[src/rtl/adder33_rr_scheduler.sv]
// Round-robin scheduler sharing one 33-bit + 2-bit adder between NUM_REQ requesters.
// The result lands in a single registered slot tagged with the winner's ID and is held under backpressure.
module adder33_rr_scheduler #(
    parameter int NUM_REQ = 4,
    parameter int ID_W    = 2,
    parameter int CNT_W   = 16
) (
    input  logic                  clk,
    input  logic                  reset,
    input  logic [NUM_REQ-1:0]    req_valid,
    output logic [NUM_REQ-1:0]    req_ready,
    input  logic [NUM_REQ*33-1:0] req_a,
    input  logic [NUM_REQ*2-1:0]  req_b,
    output logic                  rsp_valid,
    input  logic                  rsp_ready,
    output logic [ID_W-1:0]       rsp_id,
    output logic [33:0]           rsp_sum,
    output logic [CNT_W-1:0]      op_count
);

    typedef enum logic {EMPTY = 1'b0, FULL = 1'b1} slot_state_t;

    function automatic logic [33:0] add33(input logic [32:0] a, input logic [1:0] b);
        return {1'b0, a} + {32'b0, b};
    endfunction

    function automatic logic [ID_W-1:0] wrap_add(input logic [ID_W-1:0] x,
                                                 input logic [ID_W-1:0] y);
        logic [ID_W:0] s;
        s = {1'b0, x} + {1'b0, y};
        if (s >= (ID_W+1)'(NUM_REQ))
            s = s - (ID_W+1)'(NUM_REQ);
        return s[ID_W-1:0];
    endfunction

    slot_state_t            state;
    logic [ID_W-1:0]        ptr;
    logic [2*NUM_REQ-1:0]   dbl_vld;
    logic [NUM_REQ-1:0]     rot_vld;
    logic [ID_W-1:0]        off;
    logic                   found;
    logic [ID_W-1:0]        grant_p0;
    logic                   can_accept;
    logic                   accept_p0;
    logic [32:0]            a_p0;
    logic [1:0]             b_p0;
    logic [33:0]            sum_p0;
    logic [33:0]            sum_p1;
    logic [ID_W-1:0]        id_p1;
    logic [CNT_W-1:0]       cnt;

    // Stage p0: rotate valids so the pointer sits at bit 0, then find the first set bit
    assign dbl_vld = {req_valid, req_valid} >> ptr;
    assign rot_vld = dbl_vld[NUM_REQ-1:0];

    always_comb begin
        found = 1'b0;
        off   = '0;
        for (int k = NUM_REQ - 1; k >= 0; k--) begin
            if (rot_vld[k]) begin
                found = 1'b1;
                off   = ID_W'(k);
            end
        end
    end

    assign grant_p0   = wrap_add(ptr, off);
    assign can_accept = (state == EMPTY) || rsp_ready;
    assign accept_p0  = can_accept && !reset && found;
    assign req_ready  = accept_p0 ? (NUM_REQ'(1) << grant_p0) : '0;

    always_comb begin
        a_p0 = '0;
        b_p0 = '0;
        for (int k = 0; k < NUM_REQ; k++) begin
            if (grant_p0 == ID_W'(k)) begin
                a_p0 = req_a[33*k +: 33];
                b_p0 = req_b[2*k +: 2];
            end
        end
    end

    assign sum_p0 = add33(a_p0, b_p0);

    // Stage p1: result slot, round-robin pointer and accepted-operation counter
    always_ff @(posedge clk) begin
        if (reset) begin
            state  <= EMPTY;
            ptr    <= '0;
            sum_p1 <= '0;
            id_p1  <= '0;
            cnt    <= '0;
        end else if (accept_p0) begin
            state  <= FULL;
            ptr    <= wrap_add(grant_p0, ID_W'(1));
            sum_p1 <= sum_p0;
            id_p1  <= grant_p0;
            cnt    <= cnt + CNT_W'(1);
        end else if (rsp_ready) begin
            state  <= EMPTY;
        end
    end

    assign rsp_valid = (state == FULL);
    assign rsp_id    = id_p1;
    assign rsp_sum   = sum_p1;
    assign op_count  = cnt;

endmodule
[config.mk]
export PLATFORM = ihp-sg13g2
export DESIGN_NAME = adder33_rr_scheduler
export DESIGN_NICKNAME = d
export VERILOG_FILES = /design/src/rtl/adder33_rr_scheduler.sv
export SDC_FILE = /design/constraint.sdc
export NUM_CORES = 1
export LEC_CHECK = 0
export ABC_AREA = 1
export BUFFER_PORTS_ARGS = -buffer_cell sg13g2_buf_2
export CAP_MARGIN = 20
export CORE_MARGIN = 35
export CORE_UTILIZATION = 25
export DETAILED_ROUTE_END_ITERATION = 10
export MAX_ROUTING_LAYER = Metal4
export PLACE_DENSITY = 0.48
export SYNTH_ARGS = -nofsm -noshare
export SYNTH_HDL_FRONTEND = slang
export SYNTH_SLANG_ARGS = --single-unit
[constraint.sdc]
create_clock -name clk -period 2.7 [get_ports clk]
set_input_delay 0.405 -clock clk [delete_from_list [all_inputs] [get_ports clk]]
set_output_delay 0.405 -clock clk [all_outputs]
set_load 0.005 [all_outputs]
[ihp-sg13g2_excerpts/config.mk]
# From ihp-sg13g2/config.mk (excerpt)
# The design's config.mk overrides what is set with ?=.
export DONT_USE_CELLS += \
sg13g2_lgcp_1 \
sg13g2_sighold \
sg13g2_slgcp_1 \
sg13g2_dfrbp_2
export MIN_ROUTING_LAYER    ?= Metal2
export MAX_ROUTING_LAYER    ?= Metal5
[ihp-sg13g2_excerpts/tech.lef]
# From ihp-sg13g2/lef/sg13g2_tech.lef (excerpt)
LAYER Metal2
  TYPE ROUTING ;
  DIRECTION VERTICAL ;
  PITCH 0.48 ;
  WIDTH 0.20 ;
END Metal2
LAYER Metal3
  TYPE ROUTING ;
  DIRECTION HORIZONTAL ;
  PITCH 0.42 ;
  WIDTH 0.20 ;
END Metal3
LAYER Metal4
  TYPE ROUTING ;
  DIRECTION VERTICAL ;
  PITCH 0.48 ;
  WIDTH 0.20 ;
END Metal4
LAYER Metal5
  TYPE ROUTING ;
  DIRECTION HORIZONTAL ;
  PITCH 0.42 ;
  WIDTH 0.20 ;
END Metal5
# From ihp-sg13g2/lef/sg13g2_stdcell.lef (excerpt)
SITE CoreSite
  CLASS CORE ;
  SIZE 0.48 BY 3.78 ;
END CoreSite
[ihp-sg13g2_excerpts/setRC.tcl]
# From ihp-sg13g2/setRC.tcl (excerpt)
# Resistance in kohm and capacitance in pF, per um of wire. Final timing uses extracted values instead.
set_layer_rc -layer Metal2 -resistance 2.53519E-03 -capacitance 1.69121E-04
set_layer_rc -layer Metal3 -resistance 1.54329E-03 -capacitance 1.82832E-04
set_layer_rc -layer Metal4 -resistance 6.31424E-04 -capacitance 1.66454E-04
set_layer_rc -layer Metal5 -resistance 6.84051E-04 -capacitance 8.57431E-05
set_wire_rc -signal -resistance 2.07259E-03 -capacitance 1.73072E-04
set_wire_rc -clock -resistance 2.48603E-03 -capacitance 1.44812E-04
[ihp-sg13g2_excerpts/cells.lib]
/* Excerpt of the cell library that the flow read, with its values unchanged. It holds, for a
   selection of cell families, the type with the most instances after synthesis of run 1. It also
   covers part of the worst setup path after synthesis of run 1. Delay tables are given for some
   arcs of that path, cut to the rows and columns near its slews and loads. Other cells, attributes
   and tables are omitted. */
/* ihp-sg13g2/lib/sg13g2_stdcell_typ_1p20V_25C.lib */
library (sg13g2_stdcell_typ_1p20V_25C) {
  delay_model : table_lookup;
  capacitive_load_unit (1,pf);
  leakage_power_unit : "1pW";
  time_unit : "1ns";
  voltage_unit : "1V";
  nom_temperature : 25;
  nom_voltage : 1.2;
  operating_conditions (sg13g2_stdcell_typ_1p20V_25C) {
    process : 1;
    temperature : 25;
    voltage : 1.2;
  }
  lu_table_template (TIMING_DELAY_7x7ds1) {
    variable_1 : input_net_transition;
    variable_2 : total_output_net_capacitance;
  }
  cell (sg13g2_a21oi_1) {
    area : 9.072;
    cell_leakage_power : 114.477;
    pin (Y) {
      direction : "output";
      function : "!((A1*A2)+B1)";
      timing () {
        related_pin : "A1";
        timing_sense : negative_unate;
        timing_type : combinational;
        cell_rise (TIMING_DELAY_7x7ds1) {
          index_1 ("0.0186, 0.0966");
          index_2 ("0.001, 0.0234, 0.039");
          values ( \
            "0.0469102, 0.178703, 0.268736", \
            "0.0726478, 0.211162, 0.301619" \
          );
        }
      }
    }
    pin (A1) {
      direction : "input";
      capacitance : 0.00301392;
      rise_capacitance : 0.00298592;
      fall_capacitance : 0.00304192;
    }
    pin (A2) {
      direction : "input";
      capacitance : 0.00304949;
      rise_capacitance : 0.00309582;
      fall_capacitance : 0.00300316;
    }
    pin (B1) {
      direction : "input";
      capacitance : 0.00287829;
      rise_capacitance : 0.0029488;
      fall_capacitance : 0.00280779;
    }
  }
  cell (sg13g2_buf_4) {
    area : 14.5152;
    pin (X) {
      direction : "output";
      function : "A";
      timing () {
        related_pin : "A";
        timing_sense : positive_unate;
        timing_type : combinational;
        cell_fall (TIMING_DELAY_7x7ds1) {
          index_1 ("0.0186, 0.0966, 0.174");
          index_2 ("0.001, 0.0936, 0.156");
          values ( \
            "0.0624446, 0.126646, 0.162059", \
            "0.0998451, 0.165055, 0.200625", \
            "0.124525, 0.191821, 0.227359" \
          );
        }
      }
    }
    pin (A) {
      direction : "input";
      capacitance : 0.00370215;
      rise_capacitance : 0.0038592;
      fall_capacitance : 0.00354511;
    }
  }
  cell (sg13g2_dfrbpq_1) {
    area : 48.9888;
    cell_leakage_power : 510.516;
    pin (Q) {
      direction : "output";
      function : "IQ";
    }
    pin (CLK) {
      direction : "input";
      capacitance : 0.00276968;
      rise_capacitance : 0.00296935;
      fall_capacitance : 0.00253673;
    }
    pin (D) {
      direction : "input";
      capacitance : 0.00141962;
      rise_capacitance : 0.00140953;
      fall_capacitance : 0.00142972;
    }
    pin (RESET_B) {
      direction : "input";
      capacitance : 0.00508666;
      rise_capacitance : 0.00509659;
      fall_capacitance : 0.00507838;
    }
    ff (IQ,IQN) {
      clear : "RESET_B'";
      clocked_on : "CLK";
      next_state : "D";
    }
  }
  cell (sg13g2_nand2_1) {
    area : 7.2576;
    cell_leakage_power : 81.2456;
    pin (Y) {
      direction : "output";
      function : "!(A*B)";
      timing () {
        related_pin : "B";
        timing_sense : negative_unate;
        timing_type : combinational;
        cell_rise (TIMING_DELAY_7x7ds1) {
          index_1 ("0.0186, 0.0966, 0.174");
          index_2 ("0.001, 0.0234");
          values ( \
            "0.0264791, 0.090237", \
            "0.0522366, 0.133473", \
            "0.0659379, 0.1681" \
          );
        }
      }
    }
    pin (A) {
      direction : "input";
      capacitance : 0.00288593;
      rise_capacitance : 0.00292764;
      fall_capacitance : 0.00284422;
    }
    pin (B) {
      direction : "input";
      capacitance : 0.00297812;
      rise_capacitance : 0.00309603;
      fall_capacitance : 0.0028602;
    }
  }
  cell (sg13g2_nor2_2) {
    area : 10.8864;
    pin (Y) {
      direction : "output";
      function : "!(A+B)";
      timing () {
        related_pin : "A";
        timing_sense : negative_unate;
        timing_type : combinational;
        cell_rise (TIMING_DELAY_7x7ds1) {
          index_1 ("0.0186, 0.0966, 0.174");
          index_2 ("0.001, 0.0234, 0.039");
          values ( \
            "0.0393946, 0.106203, 0.15156", \
            "0.0627281, 0.136898, 0.183051", \
            "0.0745904, 0.16073, 0.209575" \
          );
        }
      }
    }
    pin (A) {
      direction : "input";
      capacitance : 0.00580332;
      rise_capacitance : 0.0057576;
      fall_capacitance : 0.00584904;
    }
    pin (B) {
      direction : "input";
      capacitance : 0.00560432;
      rise_capacitance : 0.00575112;
      fall_capacitance : 0.00545751;
    }
  }
  cell (sg13g2_o21ai_1) {
    area : 9.072;
    pin (Y) {
      direction : "output";
      function : "!((A1+A2)*B1)";
      timing () {
        related_pin : "A2";
        timing_sense : negative_unate;
        timing_type : combinational;
        cell_rise (TIMING_DELAY_7x7ds1) {
          index_1 ("0.0186, 0.0966, 0.174");
          index_2 ("0.001, 0.0234, 0.039");
          values ( \
            "0.0584838, 0.216364, 0.323736", \
            "0.0878974, 0.251992, 0.359716", \
            "0.108542, 0.286795, 0.394957" \
          );
        }
      }
    }
    pin (A1) {
      direction : "input";
      capacitance : 0.00337155;
      rise_capacitance : 0.00346418;
      fall_capacitance : 0.00327892;
    }
    pin (A2) {
      direction : "input";
      capacitance : 0.0033406;
      rise_capacitance : 0.00352754;
      fall_capacitance : 0.00315366;
    }
    pin (B1) {
      direction : "input";
      capacitance : 0.00320963;
      rise_capacitance : 0.00329962;
      fall_capacitance : 0.00311964;
    }
  }
  cell (sg13g2_xnor2_1) {
    area : 14.5152;
    pin (Y) {
      direction : "output";
      function : "!(A^B)";
      timing () {
        related_pin : "B";
        timing_sense : non_unate;
        timing_type : combinational;
        cell_rise (TIMING_DELAY_7x7ds1) {
          index_1 ("0.0186, 0.0966");
          index_2 ("0.001, 0.0234");
          values ( \
            "0.04714, 0.18021", \
            "0.0754391, 0.216223" \
          );
        }
      }
    }
    pin (A) {
      direction : "input";
      capacitance : 0.00562179;
      rise_capacitance : 0.00565498;
      fall_capacitance : 0.0055886;
    }
    pin (B) {
      direction : "input";
      capacitance : 0.00508831;
      rise_capacitance : 0.00510961;
      fall_capacitance : 0.00506701;
    }
  }
}
# --- After elaboration in Yosys (flattened, before gate mapping) ---
# Index checks and enable logic that the tools add are counted.
classes:
  n_addsub: 6
  magnitude_cmp: 2
  n_eq_ne: 3
  shifts: 2
  muxes: 21
  bitwise_logic: 1
  n_reduce_logical: 6
ops:
  columns: ["operator", "count"]
  rows:
  - ["33-bit two-way mux", 4]
  - ["33-bit by 2-bit adder with 34-bit output", 1]
  - ["2-bit two-way mux", 10]
  - ["16-bit by 1-bit adder with 16-bit output (second input constant)", 1]
  - ["8-bit by 2-bit right shift with 4-bit output", 1]
  - ["3-bit greater-or-equal comparator (second input constant)", 2]
  - ["1-bit two-way mux", 6]
  - ["2-bit == test (second input constant)", 2]
  - ["4-bit two-way mux", 1]
  - ["1-bit by 2-bit left shift with 4-bit output (first input constant)", 1]
  - ["2-bit by 1-bit subtractor with 2-bit output (second input constant)", 2]
  - ["2-bit by 1-bit adder with 3-bit output (second input constant)", 1]
  - ["2-bit by 2-bit adder with 3-bit output", 1]
  - ["2-bit by 1-bit == test with 1-bit output (second input constant)", 1]
  - ["1-bit logical AND", 2]
  - ["2-bit zero test", 1]
  - ["2-bit nonzero test", 1]
  - ["1-bit zero test", 1]
  - ["1-bit logical OR", 1]
  - ["1-bit inverter", 1]
word_totals:
  reg_bits: 55
  output_inout_bits: 57
  word_cells: 46

# --- Longest topological paths before layout ---
# Gate-level depths: netlist of run 1.
depth:
  word_depth: 14
  depth_mapped: 41
  depth_no_buf: 39

# --- Worst setup path before layout of run 1 ---
# No wires, ideal clock.
synth_path:
  kind: "input to register"
  from: "input req_valid[1]"
  to: "register sum_p1[31] (netlist: rsp_sum[31])"
  setup_time_ns: 0.126
  arrival_ns: 2.736
  required_time_ns: 2.574
  slack_ns: -0.163
  cell_stages: 27
  cell_sequence: "nand2_1 nand2_1 nand2_1 nand2_2 nor2_2 nand2_1 nand2_1 nand2_2 xnor2_1 nand2_2 nor2b_2 nor2_2 nor2_2 a21oi_2 nor3_2 nand4_1 nor3_2 nand3_1 buf_4 nor3_2 nand3_1 buf_4 nor2_2 nand2_2 o21ai_1 nand2_1 a21oi_1"
synth_between:
  elab_chain_cells: 14
  word_cells_on_any_way: 27
  classes_between: "3 x add/sub; 1 x order compare; 3 x eq/ne; 1 x shift; 17 x mux; 2 x reduce/logical"
synth_rtl:
  columns: ["item", "line", "rtl"]
  rows:
  - ["start, declared", "10", "input logic [NUM_REQ-1:0] req_valid,"]
  - ["8-bit by 2-bit right shift with 4-bit output *", "53", "assign dbl_vld = {req_valid, req_valid} >> ptr;"]
  - ["2-bit two-way mux (4 in series)", "60", "if (rot_vld[k]) begin"]
  - ["2-bit by 2-bit adder with 3-bit output", "30", "s = {1'b0, x} + {1'b0, y};"]
  - ["3-bit greater-or-equal comparator or 2-bit by 1-bit subtractor with 2-bit output (tied branches)", "31, 32", null]
  - ["2-bit two-way mux", "31", "if (s >= (ID_W+1)'(NUM_REQ))"]
  - ["2-bit zero test", "76", "if (grant_p0 == ID_W'(k)) begin"]
  - ["33-bit two-way mux or 2-bit two-way mux (tied branches) (4 in series)", "76", null]
  - ["33-bit by 2-bit adder with 34-bit output", "24", "return {1'b0, a} + {32'b0, b};"]
  - ["end signal, assigned", "96", "sum_p1 <= sum_p0;"]
  - ["end, declared", "48", "logic [33:0] sum_p1;"]
# Mark *: on every way between the ends. The rest lies on a longest branch, timed or not.
# A chain may end at the register's enable or synchronous reset.

# --- Worst setup path after layout of run 1 ---
layout_path:
  from: "register ptr[0]"
  to: "register sum_p1[17] (netlist: rsp_sum[17])"
layout_between:
  elab_chain_cells: 14
  word_cells_on_any_way: 27
  classes_between: "3 x add/sub; 1 x order compare; 3 x eq/ne; 1 x shift; 17 x mux; 2 x reduce/logical"
layout_rtl:
  columns: ["item", "line", "rtl"]
  rows:
  - ["start, declared", "37", "logic [ID_W-1:0] ptr;"]
  - ["start signal, assigned", "95", "ptr <= wrap_add(grant_p0, ID_W'(1));"]
  - ["8-bit by 2-bit right shift with 4-bit output", "53", null]
  - ["2-bit two-way mux (4 in series)", "60", null]
  - ["2-bit by 2-bit adder with 3-bit output", "30", null]
  - ["3-bit greater-or-equal comparator or 2-bit by 1-bit subtractor with 2-bit output (tied branches)", "31, 32", null]
  - ["2-bit two-way mux", "31", null]
  - ["2-bit zero test", "76", null]
  - ["33-bit two-way mux or 2-bit two-way mux (tied branches) (4 in series)", "76", null]
  - ["33-bit by 2-bit adder with 34-bit output", "24", null]
# Several ways; a longest one is shown, not always the timed one.

# --- Use of the excerpt's cells after synthesis of run 1 ---
synth_cells_by_type:
  columns: ["cell", "count", "area_um2"]
  rows:
  - ["nand2_1", 101, 733.0]
  - ["dfrbpq_1", 55, 2694.4]
  - ["a21oi_1", 52, 471.7]
  - ["o21ai_1", 29, 263.1]
  - ["xnor2_1", 18, 261.3]
  - ["buf_4", 5, 72.6]
  - ["nor2_2", 4, 43.5]
  - ["other types (25)", 281, 2485.9]
  - ["total", 545, 7025.5]

# --- Worst setup path after synthesis of run 1, arc by arc ---
# No wires, ideal clock.
synth_path_start:
  kind: "input to register"
  input_arrival_ns: 0.4050
synth_arcs:
  columns: ["cell", "arc", "edges", "input_slew_ns", "load_cap_pF", "arc_delay_ns"]
  rows:
  - ["nand2_1", "B -> Y", "fall -> rise", 0.0000, 0.0062, 0.0342]
  - ["nand2_1", "B -> Y", "rise -> fall", 0.0375, 0.0028, 0.0490]
  - ["nand2_1", "A -> Y", "fall -> rise", 0.0306, 0.0060, 0.0409]
  - ["nand2_2", "B -> Y", "rise -> fall", 0.0389, 0.0117, 0.0639]
  - ["nor2_2", "A -> Y", "fall -> rise", 0.0502, 0.0088, 0.0730]
  - ["nand2_1", "A -> Y", "rise -> fall", 0.0588, 0.0057, 0.0636]
  - ["nand2_1", "A -> Y", "fall -> rise", 0.0513, 0.0057, 0.0468]
  - ["nand2_2", "A -> Y", "rise -> fall", 0.0394, 0.0231, 0.0846]
  - ["xnor2_1", "B -> Y", "fall -> rise", 0.0816, 0.0145, 0.1540]
  - ["nand2_2", "A -> Y", "rise -> fall", 0.1532, 0.0198, 0.1142]
  - ["nor2b_2", "A -> Y", "fall -> rise", 0.0903, 0.0058, 0.0652]
  - ["nor2_2", "A -> Y", "rise -> fall", 0.0550, 0.0087, 0.0473]
  - ["[3 not listed]", null, null, null, null, null]
  - ["nand4_1", "A -> Y", "rise -> fall", 0.1210, 0.0165, 0.2210]
  - ["nor3_2", "C -> Y", "fall -> rise", 0.2191, 0.0139, 0.1573]
  - ["nand3_1", "A -> Y", "rise -> fall", 0.1478, 0.0036, 0.0984]
  - ["buf_4", "A -> X", "fall -> fall", 0.0758, 0.0184, 0.1020]
  - ["nor3_2", "C -> Y", "fall -> rise", 0.0308, 0.0109, 0.0952]
  - ["nand3_1", "A -> Y", "rise -> fall", 0.1054, 0.0036, 0.0883]
  - ["buf_4", "A -> X", "fall -> fall", 0.0686, 0.0216, 0.1009]
  - ["nor2_2", "B -> Y", "fall -> rise", 0.0329, 0.0199, 0.0946]
  - ["nand2_2", "A -> Y", "rise -> fall", 0.1024, 0.0115, 0.0778]
  - ["o21ai_1", "A2 -> Y", "fall -> rise", 0.0600, 0.0029, 0.0880]
  - ["nand2_1", "A -> Y", "rise -> fall", 0.0716, 0.0030, 0.0554]
  - ["a21oi_1", "A1 -> Y", "fall -> rise", 0.0399, 0.0014, 0.0564]
synth_capture:
  arrival_ns: 2.7362
  required_time_ns: 2.5736
  slack_ns: -0.1627

==> results of run 1 <==
## cells in the final DEF (no fill, tap or decap), drive strengths merged
master,instances
inv,54
nand2b,4
nand4,5
xnor2,18
nor4,1
buf,385
and2,12
nand3,35
a21o,1
nor2,41
tiehi,55
o21ai,29
nand2,120
a21oi,53
dfrbpq,55
xor2,1
a22oi,43
or2,1
nor3,29
a221oi,1
nor2b,12
## cell type report
type | instances | area share
Sequential cell | 55 | 0.249
Timing Repair Buffer | 376 | 0.301
Multi-Input combinational cell | 406 | 0.363
Clock inverter | 1 | 0.000502
Inverter | 53 | 0.0303
Tie cell | 55 | 0.0368
Clock buffer | 9 | 0.0196
## per-layer routing
layer | track usage | wire (µm)
Metal3 | 0.0997 | 11800
Metal5 | - | 0
Metal2 | 0.136 | 13400
Metal4 | 0.000600 | 434
## path summary, 6_finish.rpt
check                                  start            to  slack, ns  cells past startpoint
worst max-delay path                  ptr[0]   rsp_sum[17]       -0.1                     30
worst min-delay path            op_count[15]  op_count[15]       0.28                      1
worst max register to register        ptr[0]   rsp_sum[17]       -0.1                     30
worst min register to register  op_count[15]  op_count[15]       0.28                      1
## registers in the layout, summed over array words and instances (netlist names)
register	flops
rsp_valid	1
rsp_id	2
op_count	16
ptr	2
rsp_sum	34
## critical path: cells and delay by family (launching register included)
kind	cells	cell delay, ns
AO/OA/AOI/OAI	3	0.28
flip-flops	1	0.23
XOR/XNOR	1	0.13
buffers and inverters	7	0.60
AND/OR/NAND/NOR	19	1.42
## logic make-up after synthesis
kind of cell              synth area share
AOI/OAI and AO/OA                    0.177
xor gates and xnor gates            0.0393
buffers and inverters               0.0860
DFF                                  0.384
other                              0.00103
and+or+nand+nor                      0.313
## timing repair
action | 4_1_cts | 5_1_grt
pin swaps | 19 | 21
endpoints found under the hold margin | 0 | 0
setup endpoints to repair | 15 | 27
setup buffers | 43 | 14
gates resized for setup | 28 | 38
## through the flow
stage | instance area [µm²] | instances | utilization | power (W)
final | 10800 | 955 | 0.398 | 0.00500
after global routing | 10800 | 955 | 0.398 | 0.00545
after detailed placement | 10100 | 907 | 0.369 | 0.00432
after floorplan | 7440 | 599 | - | 0.00312
after global placement | 10100 | 907 | 0.369 | 0.00429
after CTS | 10700 | 959 | 0.394 | 0.00503
## cells in the mapped netlist, drive strengths merged
| cell | number |
|---|---|
| nor2b | 12 |
| dfrbpq | 55 |
| inv | 53 |
| tiehi | 1 |
| nor3 | 29 |
| a221oi | 1 |
| and2 | 12 |
| o21ai | 29 |
| nor2 | 41 |
| nand4 | 5 |
| nor4 | 1 |
| or2 | 1 |
| buf | 30 |
| a21o | 1 |
| xnor2 | 18 |
| a21oi | 53 |
| a22oi | 43 |
| nand2 | 120 |
| nand3 | 35 |
| nand2b | 4 |
| xor2 | 1 |
## power breakdown
part           switching, W  internal [W]
sequential        0.0000806       0.00140
clock              0.000196      0.000247
combinational       0.00167       0.00141
total               0.00194       0.00306
==> results.json, run 1 <==
{
  "antenna_found_initial": 0,
  "syn_inst": 545,
  "syn_area_per_cell_um2": 12.9,
  "die_area_mm2": 0.0565,
  "routedWlPerCell_um": 26.8,
  "antenna_cells": 0,
  "grt_pass1_wl_um": 37100,
  "cts_tree": "built",
  "drv_fanout": 0,
  "place.gp.congestion": 0.778,
  "worst_slew_pin_slew_ns": 0.216,
  "rsz0062_at_grt": "true",
  "critical_path_class": "flip-flop to flip-flop",
  "cellPowerDensity_mw_per_mm2": 461,
  "die_h_um": 238,
  "multi_input_area_mm2": 0.00394,
  "cts_buffers": 9,
  "whs_ns": 0.284,
  "holdCritPathClass": "flip-flop to flip-flop",
  "drc_errors": 0,
  "viasPerCell": 5.00,
  "ys_ff_latch": 55,
  "cp.arrival_ns": 2.84,
  "netlist.area_leader.share": 0.384,
  "seq_area_mm2": 0.00270,
  "drt_iter0_drc": 177,
  "outcome": "finished, violations left",
  "clk_pin_slew_ns": 0.03,
  "synth_top_cell_by_area": "dfrbpq_1",
  "peakVddDrop_v": 0.00743,
  "ys_top_cells_by_area": "dfrbpq_1 38%, nand2_1 10%, a21oi_1 6.7%",
  "taps": 0,
  "num_vias": 4773,
  "first_pass_iters": 6,
  "synth-seq-area-share": 0.384,
  "clk_path_buf_depth": 2,
  "rows": 43,
  "maxSlewViolCount": 0,
  "fin_nets": 1103,
  "fp.coreArea_mm2": 0.0272,
  "finClkSkew_ns": 0.00259,
  "drt_wl_total_um": 25600,
  "grt.total_usage": 0.0805,
  "globalRoute.totalOverflow": 0,
  "place_ws_ns": -0.311,
  "leakagePower_nw": 1060,
  "postCtsHoldBufs": 0,
  "end_kind": "flip-flop",
  "startpoint_type": "flip-flop",
  "ant_nets": 0,
  "n_fill_cell": 1850,
  "final.min_clock_period_ns": 2.80,
  "cp_slowest_stage_delay_ns": 0.23,
  "slew_headroom": 0.914,
  "cp_max_fo": 5,
  "cap_viol_max_count": 0,
  "clk_latency_ns": 0.18,
  "setup_tns_ns": -0.602,
  "grt_pass1_vias": 5099,
  "io_pins": 204,
  "violations": "negative setup slack",
  "final-hold-violation-count": 0,
  "portBuffers": 203,
  "grt_max_degree": 9,
  "final_layout_size_suffix_gt1_frac": 0.347,
  "yosys_warnings": 1,
  "die_w_um": 238,
  "setup_violations": 11,
  "worst_slack_ns": -0.0973,
  "final.period_utilization": 1.04,
  "htreeDepth": 3,
  "required_ns": 2.75,
  "dpl.hpwl_um": 22500,
  "start_util": 0.258,
  "area_growth_syn_to_layout_pct": 54.3,
  "crit_top_cell": "nand2_2",
  "cts-root-buf": "buf_8",
  "achievable-frequency_mhz": 357,
  "cts_sinks": 55,
  "crit_slowest_cell": "dfrbpq_2",
  "ys_types": 32,
  "synth_area_mm2": 0.00703
}
No activity file was read; power rests on OpenSTA's default activity.
==> run 2, diff against run 1 <==
ABC_AREA = not set   (was 1)
PLACE_DENSITY = 0.45   (was 0.48)
==> run 2 against run 1 <==
The flow now finishes without violations; area after synthesis rose by 25%; die area rose by 17%; utilization fell by 7.4 points; design area rose by 1.4%; via count rose by 16%; worst hold slack improved by 0.0017 ns; highest routed layer unchanged.
==> results.json, run 2 <==
{
  "outcome": "complete, no violations",
  "required_ns": 2.75,
  "cp_cell_sequence": "buf_2, buf_1, or3_2, a21oi_2, nand3b_1, buf_1, buf_1, a22oi_1, nand3_1, and4_1, nand4_1, nor4_2, nand4_1, o21ai_1",
  "synth_area_mm2": 0.00879,
  "globalRoute.totalOverflow": 0,
  "ys_ff_latch": 55,
  "leakagePower_nw": 1460,
  "setup.worst_path.start": "req_valid[0]",
  "fp.coreArea_mm2": 0.0340,
  "cts_sinks": 55,
  "busiest_layer": "Metal2",
  "critical_path_class": "input pin to flip-flop",
  "cp_slowest_stage_delay_ns": 0.24,
  "clk_pin_slew_ns": 0.03,
  "final.min_clock_period_ns": 2.52,
  "startpoint_type": "input pin",
  "switching_share": 0.264,
  "largest_reg_flops": 34,
  "clkPwrFrac": 0.189,
  "clk_path_buf_depth": 2,
  "final_layout_size_suffix_gt1_frac": 0.256,
  "yosysMostFrequentCell": "nand3_1",
  "intPower_w": 0.00175,
  "holdCritStartpoint": "rsp_sum[0]",
  "cp_top_family": "simple AND/OR/NAND/NOR gates",
  "synth_common_cells": "81 x nand3_1, 78 x o21ai_1, 60 x nand2_1, 55 x dfrbpq_1, 43 x a22oi_1",
  "final-hold-violation-count": 0,
  "cellPowerDensity_mw_per_mm2": 216,
  "viasPerCell": 5.95,
  "layout_common_cells": "211 x buf_2, 81 x nand3_1, 78 x o21ai_1, 75 x buf_1, 60 x nand2_1",
  "htreeDepth": 3,
  "worst_slew_pin_slew_ns": 0.624,
  "drv_fanout": 0,
  "achievable-frequency_mhz": 397,
  "taps": 0,
  "worst-path-buf-inv": 4,
  "n_fill_cell": 2384,
  "io_pins": 204,
  "yosys_warnings": 1,
  "grtUsagemetal2": 0.135,
  "ys.flop_type": "dfrbpq_1",
  "maxSlewViolCount": 0,
  "ant_nets": 0,
  "power_frac_seq": 0.526,
  "cp_max_fo": 8,
  "portBuffers": 203,
  "syn_inst": 638,
  "die_h_um": 257,
  "clk_latency_ns": 0.18,
  "p_comb_frac": 0.285,
  "start_util": 0.259,
  "utilization": 0.324,
  "cp.arrival_ns": 2.57,
  "grt.total_usage": 0.0884,
  "cts_buffers": 9,
  "cts_tree": "built",
  "syn_area_per_cell_um2": 13.8,
  "place.gp.congestion": 0.768,
  "netlist.area_leader.share": 0.307,
  "crit_top_cell": "buf_1",
  "slew_headroom": 0.751,
  "drt_wl_total_um": 32800,
  "rsz0062_at_grt": "false",
  "first_pass_iters": 4,
  "cap_viol_max_count": 0,
  "r2r_start": "ptr[1]",
  "peakVddDrop_v": 0.00218,
  "end_kind": "flip-flop",
  "whs_ns": 0.286,
  "cts_setup_buffers": 0,
  "layout_commonest_cell": "buf_2",
  "area_growth_syn_to_layout_pct": 25.2,
  "cts-root-buf": "buf_8",
  "rows": 48,
  "setup_violations": 0,
  "antenna_cells": 0,
  "grt_pass1_wl_um": 45600,
  "grt_pass1_vias": 5719,
  "ys_top_cells_by_area": "dfrbpq_1 31%, nand3_1 8.4%, o21ai_1 8.1%",
  "dpl.hpwl_um": 29100,
  "synth-seq-area-share": 0.307,
  "crit_slowest_cell": "and4_1",
  "die_area_mm2": 0.0663,
  "p_sw_w": 0.000626,
  "postCtsHoldBufs": 0,
  "holdCritPathClass": "flip-flop to flip-flop",
  "synth_top_cell_by_area": "dfrbpq_1",
  "routedWlPerCell_um": 35.3,
  "ys_types": 40,
  "drc_errors": 0,
  "setup_tns_ns": 0,
  "fin_nets": 1077,
  "grt_max_degree": 9,
  "finClkSkew_ns": 0.00340,
  "die_w_um": 257,
  "num_vias": 5525,
  "metal4_usage": 0,
  "antenna_found_initial": 0,
  "final.period_utilization": 0.933,
  "drt_iter0_drc": 269,
  "use_metal3": 0.121
}
-- run 2: cell count changes after synthesis, sizes merged, moves of 29 or more --
| cell | before | now |
|---|---|---|
| nand2 | 120 | 62 |
| o21ai | 29 | 78 |
| nand3 | 35 | 81 |
| a21oi | 53 | 19 |
| inv | 53 | 20 |
| buf | 30 | 59 |
-- run 2: path summary, 6_finish.rpt --
check           endpoint  slack, ns  depth (start not counted)
max          rsp_sum[33]       0.18                         14
max reg2reg  rsp_sum[33]       0.23                         13
min           rsp_sum[0]       0.29                          2
min reg2reg   rsp_sum[0]       0.29                          2
-- run 2: power groups by stage --
stage,Sequential [W],Combinational [W],Clock [W]
5_1_grt,0.00126,0.000761,0.000498
3_5_place_dp,0.00126,0.000689,0
4_1_cts,0.00125,0.000690,0.000466
6_report,0.00125,0.000676,0.000449
3_3_place_gp,0.00126,0.000689,0
2_1_floorplan,0.00125,0.000404,0
-- run 2: cells by family (layout without fill, tap and decap cells) --
family	after synthesis	in the layout	synth area share
compound gates	167	167	0.197
xor+xnor	43	43	0.0711
buf+inv	82	319	0.118
flops	55	55	0.307
other cells	1	55	0.000826
simple gates	290	290	0.306
-- run 2: metal layers --
layer | vias up | routed length (µm)
Metal1 | 2856 | -
Metal2 | 2567 | 14700
Metal3 | 102 | 17400
Metal4 | 0 | 653
Metal5 | - | 0
-- run 2: layout make-up --
cell class	count	area [µm²]	share of cell area
multi-input combinational	500	5050	0.459
tie	55	399	0.0363
inverter	20	111	0.0101
clock buffer	9	212	0.0193
clock inverter	1	5.44	0.000495
timing repair buffer	289	2530	0.230
sequential	55	2690	0.245
-- run 2: metrics by stage --
stage | cell area (µm²) | instances | worst slack, ns | power [W]
after detailed placement | 10800 | 919 | 0.0569 | 0.00195
final | 11000 | 929 | 0.180 | 0.00238
after global placement | 10800 | 918 | 0.0147 | 0.00195
after CTS | 11000 | 929 | 0.218 | 0.00241
after floorplan | 9180 | 692 | 0.598 | 0.00166
after global routing | 11000 | 929 | 0.0224 | 0.00252
-- run 2: worst register-to-register path, stage by stage (launching register included) --
cell	delay, ns
dfrbpq_1	0.30
buf_2	0.20
nand2b_1	0.11
a21oi_2	0.13
nand3b_1	0.12
buf_1	0.23
buf_1	0.20
a22oi_1	0.12
nand3_1	0.10
and4_1	0.25
nand4_1	0.17
nor4_2	0.21
nand4_1	0.16
o21ai_1	0.06
-- run 2: what timing repair did --
| item | in CTS | in global routing |
|---|---|---|
| setup endpoints to repair | 0 | 3 |
| hold endpoints to repair | 0 | 0 |
| resized for setup | 0 | 1 |
